File: config.mk
export PLATFORM = ihp-sg13g2
export DESIGN_NAME = phase_sequencer
export DESIGN_NICKNAME = d
export VERILOG_FILES = /design/src/rtl/phase_sequencer.sv
export SDC_FILE = /design/constraint.sdc
export NUM_CORES = 1
export LEC_CHECK = 0
export BUFFER_PORTS_ARGS = -buffer_cell sg13g2_buf_4
export CAP_MARGIN = 20
export CELL_PAD_IN_SITES_DETAIL_PLACEMENT = 0
export CELL_PAD_IN_SITES_GLOBAL_PLACEMENT = 1
export CORE_UTILIZATION = 50
export CTS_CLUSTER_SIZE = 8
export DETAILED_ROUTE_END_ITERATION = 10
export GPL_TIMING_DRIVEN = 0
export PLACE_DENSITY_LB_ADDON = 0.1
export SETUP_SLACK_MARGIN = 0.02
export SKIP_CTS_REPAIR_TIMING = 1
export SYNTH_ARGS = -nofsm -noshare
export SYNTH_HDL_FRONTEND = slang
export SYNTH_SLANG_ARGS = --single-unit
File: constraint.sdc
create_clock -name clk -period 2.17 [get_ports clk]
set_input_delay 0.217 -clock clk [delete_from_list [all_inputs] [get_ports clk]]
set_output_delay 0.217 -clock clk [all_outputs]
set_load 0.01 [all_outputs]
File: src/rtl/phase_sequencer.sv
// Traffic-light phase sequencer that drives a second-granularity delay timer.
// Define PHASE_SEQUENCER_ALL_RED_EN to insert all-red clearance phases after each yellow.
module phase_sequencer #(
  parameter logic [4:0] GREEN_SEC   = 5'd10,
  parameter logic [4:0] YELLOW_SEC  = 5'd3,
  parameter logic [4:0] ALL_RED_SEC = 5'd1,
  parameter int         ACK_TIMEOUT = 4,
  parameter int         MAX_RETRY   = 3
) (
  input  logic       clk,
  input  logic       rst,
  input  logic       run,
  input  logic       timer_busy,
  output logic       timer_start,
  output logic [4:0] timer_delay,
  output logic [2:0] ns_light,
  output logic [2:0] ew_light,
  output logic [2:0] phase,
  output logic       error
);

  localparam logic [2:0] ST_IDLE      = 3'd0;
  localparam logic [2:0] ST_LAUNCH    = 3'd1;
  localparam logic [2:0] ST_WAIT_ACK  = 3'd2;
  localparam logic [2:0] ST_WAIT_DONE = 3'd3;
  localparam logic [2:0] ST_ERROR     = 3'd4;

  localparam logic [2:0] PH_IDLE  = 3'd0;
  localparam logic [2:0] PH_NS_G  = 3'd1;
  localparam logic [2:0] PH_NS_Y  = 3'd2;
  localparam logic [2:0] PH_EW_G  = 3'd3;
  localparam logic [2:0] PH_EW_Y  = 3'd4;
  localparam logic [2:0] PH_RED_A = 3'd5;
  localparam logic [2:0] PH_RED_B = 3'd6;

  localparam logic [2:0] LAMP_R = 3'b100;
  localparam logic [2:0] LAMP_Y = 3'b010;
  localparam logic [2:0] LAMP_G = 3'b001;

  localparam logic [7:0] ACK_LAST    = 8'(ACK_TIMEOUT - 1);
  localparam logic [7:0] RETRY_LIMIT = 8'(MAX_RETRY);

  logic [2:0] state;
  logic [2:0] target;
  logic [7:0] ack_cnt;
  logic [7:0] retry_cnt;

  function automatic logic [2:0] ns_lamp(input logic [2:0] ph);
    case (ph)
      PH_NS_G: return LAMP_G;
      PH_NS_Y: return LAMP_Y;
      default: return LAMP_R;
    endcase
  endfunction

  function automatic logic [2:0] ew_lamp(input logic [2:0] ph);
    case (ph)
      PH_EW_G: return LAMP_G;
      PH_EW_Y: return LAMP_Y;
      default: return LAMP_R;
    endcase
  endfunction

  function automatic logic [4:0] delay_for(input logic [2:0] ph);
    case (ph)
      PH_NS_G, PH_EW_G: return GREEN_SEC;
      PH_NS_Y, PH_EW_Y: return YELLOW_SEC;
      default:          return ALL_RED_SEC;
    endcase
  endfunction

  function automatic logic [2:0] next_phase(input logic [2:0] ph);
    logic [2:0] nxt;
    case (ph)
`ifdef PHASE_SEQUENCER_ALL_RED_EN
      PH_NS_G:  nxt = PH_NS_Y;
      PH_NS_Y:  nxt = PH_RED_A;
      PH_RED_A: nxt = PH_EW_G;
      PH_EW_G:  nxt = PH_EW_Y;
      PH_EW_Y:  nxt = PH_RED_B;
      default:  nxt = PH_NS_G;
`else
      PH_NS_G:  nxt = PH_NS_Y;
      PH_NS_Y:  nxt = PH_EW_G;
      PH_EW_G:  nxt = PH_EW_Y;
      default:  nxt = PH_NS_G;
`endif
    endcase
    return nxt;
  endfunction

  // Handshake: timer_start is a one-cycle request issued only while timer_busy=0;
  // timer_busy rising acknowledges it, timer_busy falling marks the interval done.
  always_ff @(posedge clk) begin
    if (rst) begin
      state       <= ST_IDLE;
      target      <= PH_NS_G;
      ack_cnt     <= 8'd0;
      retry_cnt   <= 8'd0;
      timer_start <= 1'b0;
      timer_delay <= 5'd0;
      ns_light    <= LAMP_R;
      ew_light    <= LAMP_R;
      phase       <= PH_IDLE;
      error       <= 1'b0;
    end else begin
      timer_start <= 1'b0;
      case (state)
        ST_IDLE: begin
          if (run && !error) begin
            target <= PH_NS_G;
            state  <= ST_LAUNCH;
          end
        end
        ST_LAUNCH: begin
          // A stale interval from before reset must drain before a new start.
          if (!timer_busy) begin
            timer_start <= 1'b1;
            phase       <= target;
            ns_light    <= ns_lamp(target);
            ew_light    <= ew_lamp(target);
            timer_delay <= delay_for(target);
            ack_cnt     <= 8'd0;
            state       <= ST_WAIT_ACK;
          end
        end
        ST_WAIT_ACK: begin
          if (timer_busy) begin
            ack_cnt   <= 8'd0;
            retry_cnt <= 8'd0;
            state     <= ST_WAIT_DONE;
          end else if (ack_cnt == ACK_LAST) begin
            ack_cnt <= 8'd0;
            if (retry_cnt == RETRY_LIMIT) begin
              error    <= 1'b1;
              phase    <= PH_IDLE;
              ns_light <= LAMP_R;
              ew_light <= LAMP_R;
              state    <= ST_ERROR;
            end else begin
              // Re-pulse directly; the timeout window guarantees low cycles in between.
              retry_cnt   <= retry_cnt + 8'd1;
              timer_start <= 1'b1;
            end
          end else begin
            ack_cnt <= ack_cnt + 8'd1;
          end
        end
        ST_WAIT_DONE: begin
          if (!timer_busy) begin
            if (run) begin
              target <= next_phase(phase);
              state  <= ST_LAUNCH;
            end else begin
              phase    <= PH_IDLE;
              ns_light <= LAMP_R;
              ew_light <= LAMP_R;
              state    <= ST_IDLE;
            end
          end
        end
        ST_ERROR: state <= ST_ERROR;
        default:  state <= ST_IDLE;
      endcase
    end
  end

endmodule

# ---- Yosys cells after proc, flatten, opt, wreduce, memory -nomap -nowiden
# Cells that the tools add are included.
dict set report op_classes {
  eq_ne 24
  bitwise 1
  addsub 2
  mux 41
  n_reduce_logical 16
}
# cell count
set ops {}
lappend ops {{$mux 3} 19}
lappend ops {{$mux 8} 6}
lappend ops {{$pmux 3 s3} 4}
lappend ops {{$eq 3x2->1 const B} 6}
lappend ops {{$ne 2x2->1 const B} 9}
lappend ops {{$pmux 3 s2} 3}
lappend ops {{$add 8x1->8 const B} 2}
lappend ops {{$eq 8x2->1 const B} 2}
lappend ops {{$pmux 8 s2} 1}
lappend ops {{$pmux 3 s5} 1}
lappend ops {{$eq 3x1->1 const B} 3}
lappend ops {{$pmux 4 s2} 1}
lappend ops {{$reduce_and 4->1} 2}
lappend ops {{$reduce_and 7->1} 1}
lappend ops {{$eq 3x3->1 const B} 2}
lappend ops {{$ne 3x3->1 const B} 2}
lappend ops {{$reduce_bool 2->1} 3}
lappend ops {{$mux 1} 5}
lappend ops {{$reduce_and 5->1} 1}
lappend ops {{$reduce_and 2->1} 2}
lappend ops {{$reduce_or 2->1} 2}
lappend ops {{$logic_not 3->1} 1}
lappend ops {{$reduce_and 3->1} 1}
lappend ops {{$reduce_bool 3->1} 1}
lappend ops {{other kinds (4)} 4}
dict set report totals {
  reg_bits 38
  out_inout_bits 16
  in_bits 4
  elab_cells 94
}

# ---- Longest topological paths before layout
# Gate-level depths: netlist of the first run.
dict set report depth {
  ltp_word 5
  ltp_mapped 7
  ltp_nobuf 5
}

# ---- Worst setup path after synthesis of the first run
# Ideal clock, no wire load.
dict set report synth_path {
  kind {reg2reg}
  start {reg ack_cnt[4]}
  end {reg retry_cnt[7]}
  path_buffers 0
  t_arrival_ns 1.037
  t_required_ns 2.049
  synth_period_minus_slack_ns 1.158
  path_slack_ns 1.012
  setup_time_ns 0.121
  stages_incl_launch_ff 6
  cell_sequence {dfrbpq_1 -> or4_2 -> nor4_2 -> nand4_1 -> mux2_1 -> a21oi_2}
}
dict set report synth_between {
  elab_chain_cells 3
}
# element line_no
set synth_lines {}
lappend synth_lines {{start: declaration} 45} ;# logic [7:0] ack_cnt;
lappend synth_lines {{start signal: assignment} 146} ;# ack_cnt <= ack_cnt + 8'd1;
lappend synth_lines {{$eq 8x2->1} 132} ;# end else if (ack_cnt == ACK_LAST) begin
lappend synth_lines {{$reduce_bool 2->1 (no line)} n/a}
lappend synth_lines {{$reduce_and 3->1 (no line)} n/a}
lappend synth_lines {{end signal: assignment} 142} ;# retry_cnt <= retry_cnt + 8'd1;
lappend synth_lines {{end: declaration} 46} ;# logic [7:0] retry_cnt;
# No other way between the ends.
# A chain may end at the register's enable or synchronous reset.

# ---- Worst setup path in the final report of the first run
dict set report layout_path {
  start {reg state[1]}
  end {reg ns_light[1]}
}
dict set report layout_between {
  elab_chain_cells 3
  elab_cells_between_ends 12
  cone_classes {eq/ne (9); mux (1); reduce/logical (2)}
}
# element line_no
set layout_lines {}
lappend layout_lines {{start: declaration} 43} ;# logic [2:0] state;
lappend layout_lines {{start signal: assignment} 96} ;# state <= ST_IDLE;
lappend layout_lines {{start signal: assignment} 112} ;# state <= ST_LAUNCH;
lappend layout_lines {{start signal: assignment} 124} ;# state <= ST_WAIT_ACK;
lappend layout_lines {{$eq 3x2->1 or $eq 3x1->1 (tied branches)} 108} ;# case (state)
lappend layout_lines {{$ne 2x2->1 (no line) or $reduce_bool 3->1 (tied branches)} n/a}
lappend layout_lines {{$reduce_and 7->1 (no line)} n/a}
lappend layout_lines {{end signal: assignment} 120} ;# ns_light <= ns_lamp(target);
lappend layout_lines {{end: declaration} 16} ;# output logic [2:0] ns_light,
# Parallel ways exist; a longest one is shown, timed or not.

==> results of run 1 <==
metal layers:
metal | part of all wire (%) | routed length (um)
Metal2 | 52 | 3310
Metal3 | 46 | 2930
Metal4 | 2.3 | 145
Metal5 | 0.42 | 27
state kept, by name (all words and copies together), names as in the netlist:
| signal | count |
|---|---|
| error | 1 |
| retry_cnt | 8 |
| ack_cnt | 8 |
| target | 3 |
| phase | 3 |
| timer_delay | 3 |
| ns_light | 3 |
| timer_start | 1 |
| state | 3 |
| ew_light | 3 |
logic make-up after synthesis:
group / count (synthesis)
and+or+nand+nor: 103
AOI/OAI and AO/OA: 54
DFF: 36
buffers and inverters: 28
xor gates and xnor gates: 8
muxes: 3
other: 2
critical path: stages (launching register included):
cell      delay, ns
dfrbpq_1       0.18
buf_2          0.09
buf_1          0.15
nand2b_1       0.10
nor3_1         0.14
buf_4          0.15
buf_1          0.19
nand3_1        0.26
nand4_1        0.12
o21ai_1        0.07
power by group through the flow:
stage	clock (W)	sequential [W]	combinational [W]
2_1_floorplan	0	0.000925	0.0000610
3_3_place_gp	0	0.000925	0.0000878
3_5_place_dp	0	0.000925	0.0000915
4_1_cts	0.000324	0.000914	0.0000921
5_1_grt	0.000352	0.000915	0.000105
6_report	0.000314	0.000915	0.0000931
how the worst max path moves through the flow:
stage | from | to | slack (ns) | cells after the start
2_1_floorplan | ack_cnt[4]$_SDFFE_PP0P_ | retry_cnt[7]$_SDFFE_PP0P_ | 1.01 | 5
6_report | state[1]$_SDFFE_PP0P_ | ns_light[1]$_SDFFE_PP0P_ | 0.60 | 9
4_1_cts | state[1]$_SDFFE_PP0P_ | ns_light[1]$_SDFFE_PP0P_ | 0.57 | 9
3_5_place_dp | state[1]$_SDFFE_PP0P_ | ns_light[1]$_SDFFE_PP0P_ | 0.61 | 9
3_3_place_gp | ack_cnt[4]$_SDFFE_PP0P_ | ew_light[1]$_SDFFE_PP0P_ | 0.84 | 5
5_1_grt | state[1]$_SDFFE_PP0P_ | ns_light[1]$_SDFFE_PP0P_ | 0.35 | 9
cell type report:
type	count	area, um2
Sequential cell	36	1760
Multi-Input combinational cell	168	1680
Timing Repair Buffer	27	305
Buffer	13	125
Clock buffer	9	131
Inverter	15	81.6
Tie cell	38	276
Clock inverter	4	21.8
Fill cell	407	2680
layout by cell type (no fill, tap or decap), types with 5 or more instances in the layout:
cell,instances
dfrbpq_1,36
tiehi,36
buf_4,28
a21oi_1,26
buf_1,20
o21ai_1,19
inv_1,19
nor2_1,16
nand2_1,12
nand4_1,11
nand2b_1,10
nor3_1,10
and2_1,9
nand3_1,7
xnor2_1,7
a22oi_1,5
stage by stage:
| stage | std cells | hold WS [ns] |
|---|---|---|
| floorplan | 270 | 0.287 |
| global placement | 285 | 0.291 |
| detailed placement | 297 | 0.294 |
| CTS | 310 | 0.199 |
| global route | 310 | 0.181 |
| finish | 310 | 0.209 |
==> flow_summary.json, run 1 <==
{
  "synthTopCellsByCount": "dfrbpq_1, a21oi_1, o21ai_1, nor2_1, inv_1",
  "hold_path_class": "in -> reg",
  "use_metal4_pct": 0,
  "globalRoutemetal3Util_pct": 11.2,
  "synth_flop_cell": "dfrbpq_1",
  "p_sw_share_pct": 16.7,
  "drc": 0,
  "area_delta_synth_final_pct": 19.6,
  "clk_pin_slew_ns": 0.04,
  "ff2ff_path_depth": 9,
  "r2r_end": "ns_light[1]$_SDFFE_PP0P_",
  "num_antenna_cells": 0,
  "cp.required_ns": 2.28,
  "r2r-start": "state[1]$_SDFFE_PP0P_",
  "worstMarginPinSlew_ns": 0.358,
  "h-tree-depth": 3,
  "power_frac_comb_pct": 7.0,
  "irDropWorstVdd_v": 0.00328,
  "vias": 1789,
  "track_usage_pct": 6.87,
  "synth_top_area_cell": "dfrbpq_1",
  "maxSlewHeadroom_pct": 85.7,
  "synth_comb_area_leader": "simple AND/OR/NAND/NOR gates",
  "place_area_um2": 4230,
  "clk_latency_ns": 0.23,
  "stdcell_area_um2": 4390,
  "grt_setup_unrepaired": "no",
  "synth_cell_types": 33,
  "tap_cells": 0,
  "setup_viol": 0,
  "grt_pass1_vias": 1884,
  "cp-start-kind": "flop",
  "power.density_nw_per_um2": 302,
  "fin_ws_ns": 0.601,
  "slew_violations": 0,
  "p_int_w": 0.00110,
  "hold_depth": 3,
  "pin_count": 20,
  "finish.utilization_pct": 62.1,
  "synth_compound_area_share_pct": 14.0,
  "drive_gt1_share_pct": 11.0,
  "maxCapViolations": 0,
  "antenna_left": 0,
  "ys_warn_count": 1,
  "p_sw_w": 0.000221,
  "synth-xor-area-share_pct": 3.17,
  "cp-end-kind": "flop",
  "grt_max_degree": 9,
  "outcome": "finished, final reports clean",
  "power_w": 0.00132,
  "viasPerCell": 5.77,
  "drv_fanout": 0,
  "ys_seq_area_share_pct": 48.1,
  "layout_worst_path_cycle_share_pct": 72.3,
  "synthTopCellsByArea": "dfrbpq_1, a21oi_1, o21ai_1",
  "cts-root-buf": "buf_4",
  "p_leak_nw": 180,
  "grt_pass1_wl_mm": 10.9,
  "synth-simple-area-share_pct": 27.2,
  "die_area_um2": 14600,
  "first_pass_iters": 4,
  "io_buffers": 15,
  "dpl_worst_slack_ns": 0.615,
  "antenna_found_initial": 0,
  "core-area_um2": 7070,
  "finClkSkew_ns": 0.00439,
  "start_util_pct": 51.9,
  "min_from": "run",
  "yosysMostFrequentCell": "dfrbpq_1",
  "cts_sinks": 36,
  "place_congestion": 0.461,
  "wl_per_cell_um": 20.7,
  "cts_tree": "built",
  "syn_area_um2": 3670,
  "rows": 22,
  "dp_hpwl_mm": 4.80,
  "grt_overflow": 0,
  "finalHoldViolations": 0,
  "cts_max_path_buffers": 2,
  "drt_iter0_markers": 87,
  "critPathKind": "reg -> reg",
  "min_to": "state[0]$_SDFFE_PP0P_",
  "synthCells": 234,
  "ys_seq_elements": 36,
  "crit_path_max_fanout": 8,
  "cts_buffers": 9,
  "arrival_ns": 1.68,
  "seq_power_share_pct": 69.2,
  "muxShareOfSynthArea_pct": 1.48,
  "synth_area_per_cell_um2": 15.7,
  "grt-busiest-layer": "Metal2",
  "min_period_ns": 1.57,
  "die_h_um": 121,
  "fmax_mhz": 638,
  "die_x_um": 121,
  "use_metal2_pct": 16.9,
  "fin_nets": 312,
  "tns_ns": 0,
  "finalWirelength_mm": 6.42,
  "pwr-share-clk_pct": 23.8,
  "rrSetupSlack_ns": 0.60,
  "synth_top_area_share_pct": 48.1
}
Power figures use the tool's default switching activity.
==> run 2: changes to the inputs <==
- CORE_UTILIZATION: 50 -> 47
- clock period: 2.17 -> 1.6 ns (I/O delays scaled with it)
==> run 2 against run 1 <==
Against the previous run:
- sequential cell count unchanged
- core utilization decreased by 1.8 points
- first-iteration DRC count increased by 28%
- via count decreased by 1.7%
- worst setup slack got worse by 0.48 ns
- largest cell class unchanged
- highest routed layer is now Metal4
==> flow_summary.json, run 2 (synthesized netlist as in run 1, its figures left out) <==
{
  "outcome": "finished, final reports clean",
  "worstPathCellList": "buf_2 > buf_1 > nand2b_1 > nor3_1 > buf_4 > buf_2 > nand3_1 > buf_4 > nand4_1 > o21ai_1",
  "cp.required_ns": 1.70,
  "cp-start-kind": "flop",
  "layout_worst_path_cycle_share_pct": 92.1,
  "dpl_worst_slack_ns": -0.0214,
  "antenna_found_initial": 0,
  "r2r-start": "state[1]$_SDFFE_PP0P_",
  "min_to": "state[2]$_SDFFE_PP0P_",
  "core-area_um2": 7300,
  "power_w": 0.00180,
  "min_from": "rst",
  "wl_per_cell_um": 20.8,
  "dp_hpwl_mm": 4.81,
  "num_antenna_cells": 0,
  "finalHoldViolations": 0,
  "finalWirelength_mm": 6.46,
  "viasPerCell": 5.65,
  "stdcell_area_um2": 4400,
  "layout_common_cells": "dfrbpq_1, tiehi, buf_4",
  "crit_path_max_fanout": 8,
  "drc": 0,
  "grt_pass1_vias": 1840,
  "clk_latency_ns": 0.22,
  "arrival_ns": 1.57,
  "fill_cells": 410,
  "tap_cells": 0,
  "area_delta_synth_final_pct": 20.0,
  "grt_max_degree": 9,
  "irDropWorstVdd_v": 0.00334,
  "power.density_nw_per_um2": 408,
  "drt_iter0_markers": 111,
  "multiInputGateArea_um2": 1680,
  "rows": 22,
  "drive_gt1_share_pct": 11.6,
  "setup_viol": 0,
  "cts_max_path_buffers": 2,
  "place_area_um2": 4230,
  "pin_count": 20,
  "reg.largest.list": "ack_cnt x8, retry_cnt x8",
  "cts-root-buf": "buf_4",
  "rrSetupSlack_ns": 0.13,
  "worstMarginPinSlew_ns": 0.376,
  "maxSlewHeadroom_pct": 85.0,
  "grt_setup_unrepaired": "no",
  "fmax_mhz": 678,
  "first_pass_iters": 4,
  "fin_ws_ns": 0.126,
  "start_util_pct": 50.2,
  "cp-end-kind": "flop",
  "drv_fanout": 0,
  "die_h_um": 123,
  "grt_overflow": 0,
  "cts_sinks": 36,
  "fin_hold_ws_ns": 0.0873,
  "r2r_end": "ns_light[1]$_SDFFE_PP0P_",
  "antenna_left": 0,
  "h-tree-depth": 3,
  "cts_buffers": 9,
  "track_usage_pct": 6.26,
  "p_leak_nw": 198,
  "slew_violations": 0,
  "ff2ff_path_depth": 10,
  "regArea_um2": 1760,
  "slowest_delay_ns": 0.18,
  "place_congestion": 0.474,
  "maxCapViolations": 0,
  "fin_nets": 313,
  "min_period_ns": 1.47,
  "cp_num_buf_inv": 5,
  "hold_path_class": "in -> reg",
  "critPathKind": "reg -> reg",
  "vias": 1758,
  "io_buffers": 15,
  "critPathSlowestCell": "dfrbpq_1",
  "die_x_um": 123,
  "cts_tree": "built",
  "hold_depth": 2,
  "die_area_um2": 15200,
  "grt_pass1_wl_mm": 10.8,
  "finClkSkew_ns": 0.00395,
  "crit_family": "buffers and inverters",
  "clk_pin_slew_ns": 0.04
}
==> run 2: cell count changes in the layout (fill, tap and decap cells not counted), sizes merged <==
cell and change:
buf +1
==> run 2: power breakdown <==
group | switching (W) | internal [W]
Combinational | 0.0000756 | 0.0000510
Clock | 0.000216 | 0.000213
Sequential | 0.0000111 | 0.00123
==> run 2: worst max-delay path by stage <==
| stage | from | endpoint | cells after the start |
|---|---|---|---|
| 3_5_place_dp | state[1]$_SDFFE_PP0P_ | ew_light[1]$_SDFFE_PP0P_ | 9 |
| 3_3_place_gp | ack_cnt[4]$_SDFFE_PP0P_ | ew_light[1]$_SDFFE_PP0P_ | 5 |
| 5_1_grt | state[1]$_SDFFE_PP0P_ | ns_light[1]$_SDFFE_PP0P_ | 10 |
| 4_1_cts | state[1]$_SDFFE_PP0P_ | ew_light[1]$_SDFFE_PP0P_ | 9 |
| 6_report | state[1]$_SDFFE_PP0P_ | ns_light[1]$_SDFFE_PP0P_ | 10 |
| 2_1_floorplan | ack_cnt[4]$_SDFFE_PP0P_ | retry_cnt[7]$_SDFFE_PP0P_ | 5 |
==> run 2: stage by stage <==
step                      setup TNS, ns  instances  util [%]
after floorplan                       0        270         -
after global placement                0        285      56.8
after detailed placement        -0.0497        297      57.9
after CTS                        -0.135        310      60.0
after global routing                  0        311      60.3
final                                 0        311      60.3
==> run 2: metal layers <==
metal,routed length [um],share of wire [%],vias to the layer above,track usage [%]
Metal4,114,1.8,0,0
Metal3,3040,47,31,10.5
Metal1,-,-,958,-
Metal2,3300,51,769,15.1
Metal5,0,0,-,0
==> run 2: worst reg2reg max path: stages (launching register included) <==
cell and delay, ns:
dfrbpq_1 0.18, buf_2 0.08, buf_1 0.15, nand2b_1 0.10
nor3_1 0.18, buf_4 0.16, buf_2 0.14, nand3_1 0.11
buf_4 0.12, nand4_1 0.06, o21ai_1 0.06
==> run 2: area by class of cell <==
type                    instances  area share, %
plain buffers                  13           2.84
clock buffers                   9           2.97
clock inverters                 4          0.495
inverters                      15           1.85
multi-input cells             168           38.2
flip-flops and latches         36           40.1
tie cells                      38           6.27
repair buffers                 28           7.30
==> run 3: changes to the inputs <==
- ABC_AREA: not set -> 1
- CORE_UTILIZATION: 47 -> 46
- HOLD_SLACK_MARGIN: not set -> 0.03
- SKIP_LAST_GASP: not set -> 1
==> run 3 against run 2 <==
Against the previous run:
- maximum frequency is 17% higher
- highest routed layer unchanged
- core utilization is 3.6 points lower
- critical endpoint is now retry_cnt[2]$_SDFFE_PP0P_
- sequential cell count stayed put
- largest power group unchanged
==> flow_summary.json, run 3 <==
{
  "layout_worst_path_cycle_share_pct": 78.7,
  "crit_family": "simple AND/OR/NAND/NOR gates",
  "syn_area_um2": 3710,
  "pin_count": 20,
  "maxSlewHeadroom_pct": 92.8,
  "cp-end-kind": "flop",
  "synth_top_area_cell": "dfrbpq_1",
  "cp.required_ns": 1.71,
  "die_h_um": 125,
  "synth-simple-area-share_pct": 38.8,
  "vias": 1745,
  "muxShareOfSynthArea_pct": 0,
  "grt_pass1_vias": 1797,
  "arrival_ns": 1.37,
  "power.density_nw_per_um2": 570,
  "cts_sinks": 36,
  "grt_overflow": 0,
  "drc": 0,
  "synth_compound_area_share_pct": 7.15,
  "synthTopCellsByArea": "dfrbpq_1, nand2_1, nor2_1",
  "antenna_found_initial": 0,
  "ys_seq_area_share_pct": 47.6,
  "tns_ns": 0,
  "grt_pass1_wl_mm": 10.1,
  "rows": 23,
  "critPathSlowestCell": "dfrbpq_1",
  "synth_area_per_cell_um2": 13.8,
  "viasPerCell": 5.13,
  "dp_hpwl_mm": 4.89,
  "outcome": "finished, final reports clean",
  "synthCells": 269,
  "ys_warn_count": 1,
  "p_leak_nw": 225,
  "grt_setup_unrepaired": "no",
  "area_delta_synth_final_pct": 18.6,
  "die_x_um": 125,
  "synthTopCellsByCount": "nand2_1, nor2_1, dfrbpq_1, a21oi_1, nand3_1",
  "finalWirelength_mm": 6.12,
  "fin_nets": 342,
  "h-tree-depth": 3,
  "cts-root-buf": "buf_4",
  "io_buffers": 16,
  "synth_flop_cell": "dfrbpq_1",
  "use_metal2_pct": 14.4,
  "globalRoutemetal3Util_pct": 9.78,
  "grt-busiest-layer": "Metal2",
  "start_util_pct": 47.8,
  "cp-start-kind": "flop",
  "antenna_left": 0,
  "cp_num_buf_inv": 3,
  "hold_path_class": "in -> reg",
  "worstMarginPinSlew_ns": 0.181,
  "irDropWorstVdd_v": 0.00424,
  "layout_common_cells": "nand2_1, nor2_1, dfrbpq_1, tiehi, buf_4",
  "num_antenna_cells": 0,
  "die_area_um2": 15600,
  "first_pass_iters": 4,
  "ff2ff_path_depth": 9,
  "critPathCapture": "retry_cnt[2]$_SDFFE_PP0P_",
  "synth_cell_types": 25,
  "drt_iter0_markers": 50,
  "synth_top_area_share_pct": 47.6,
  "tap_cells": 0,
  "cts_buffers": 9,
  "critPathKind": "reg -> reg",
  "final_common_cell": "nand2_1",
  "setup_viol": 0,
  "reg.largest.list": "ack_cnt x8, retry_cnt x8",
  "cp-startpoint": "state[1]$_SDFFE_PP0P_",
  "grt_max_degree": 9,
  "crit_path_max_fanout": 8,
  "use_metal4_pct": 0.0307,
  "drive_gt1_share_pct": 15.6,
  "slowest_delay_ns": 0.25,
  "worstPathCellList": "inv_2 > nor2_2 > nand2_2 > nor2_1 > inv_1 > nand2_2 > buf_1 > a21oi_1 > nor2_2",
  "finish.utilization_pct": 56.6,
  "track_usage_pct": 5.92,
  "finalHoldViolations": 0,
  "core-area_um2": 7760,
  "clk_latency_ns": 0.23,
  "min_period_ns": 1.26,
  "wl_per_cell_um": 18.0,
  "ys_seq_elements": 36,
  "cts_max_path_buffers": 2,
  "place_congestion": 0.482,
  "cp.depth": 9,
  "rrSetupSlack_ns": 0.34,
  "finClkSkew_ns": 0.00594,
  "maxCapViolations": 0,
  "r2r_end": "retry_cnt[2]$_SDFFE_PP0P_",
  "synth_comb_area_leader": "simple AND/OR/NAND/NOR gates",
  "r2r-start": "state[1]$_SDFFE_PP0P_",
  "slew_violations": 0,
  "clk_pin_slew_ns": 0.04,
  "synth-xor-area-share_pct": 1.17,
  "drv_fanout": 0,
  "cts_tree": "built",
  "yosysMostFrequentCell": "nand2_1",
  "fmax_mhz": 794
}
==> run 3: kinds of logic after synthesis <==
| kind of cell | count (synthesis) |
|---|---|
| AO/OA/AOI/OAI | 29 |
| flip-flops | 36 |
| buffers and inverters | 25 |
| other | 2 |
| XOR/XNOR | 3 |
| AND/OR/NAND/NOR | 174 |
==> run 3: final cells by class <==
cell class / count / area, um2
buffer: 7 / 68.9
clock buffer: 9 / 131
clock inverter: 4 / 21.8
fill: 451 / 3370
inverter: 18 / 114
multi-input combinational: 206 / 1750
sequential: 36 / 1760
tie: 38 / 276
timing repair buffer: 22 / 276
==> run 3: tightest hold or removal path: stages <==
cell	delay, ns
buf_1	0.07
nor2_1	0.06
nand2_1	0.05
nor2_2	0.03
==> run 3: metrics by stage <==
stage	worst slack, ns	hold slack [ns]	area, um2	std cells	power (W)
final	0.340	0.172	4400	340	0.00251
after CTS	0.318	0.177	4400	340	0.00253
after floorplan	0.660	0.267	3970	305	0.00188
after global placement	0.434	0.286	4200	321	0.00208
after detailed placement	0.332	0.290	4240	327	0.00210
after global routing	0.191	0.192	4400	340	0.00266
==> run 3: how the worst min path moves through the flow <==
| stage | from | to | slack, ns | depth (start not counted) |
|---|---|---|---|---|
| floorplan | ack_cnt[7]$_SDFFE_PP0P_ | ack_cnt[7]$_SDFFE_PP0P_ | 0.27 | 1 |
| detailed placement | ack_cnt[1]$_SDFFE_PP0P_ | ack_cnt[1]$_SDFFE_PP0P_ | 0.29 | 2 |
| CTS | rst | retry_cnt[2]$_SDFFE_PP0P_ | 0.18 | 4 |
| global placement | ack_cnt[1]$_SDFFE_PP0P_ | ack_cnt[1]$_SDFFE_PP0P_ | 0.29 | 2 |
| finish | rst | retry_cnt[2]$_SDFFE_PP0P_ | 0.17 | 4 |
| global route | timer_busy | retry_cnt[3]$_SDFFE_PP0P_ | 0.19 | 4 |
==> run 3: power by group <==
part	total (W)	internal [W]	switching [W]
Combinational	0.000640	0.000275	0.000365
Clock	0.000429	0.000213	0.000215
Sequential	0.00144	0.00137	0.0000677
==> run 3: per-layer routing <==
metal	part of all wire, %	vias up	wire (um)
Metal1	-	992	-
Metal5	0	-	0
Metal4	1.3	0	82
Metal2	51	741	3140
Metal3	47	12	2900
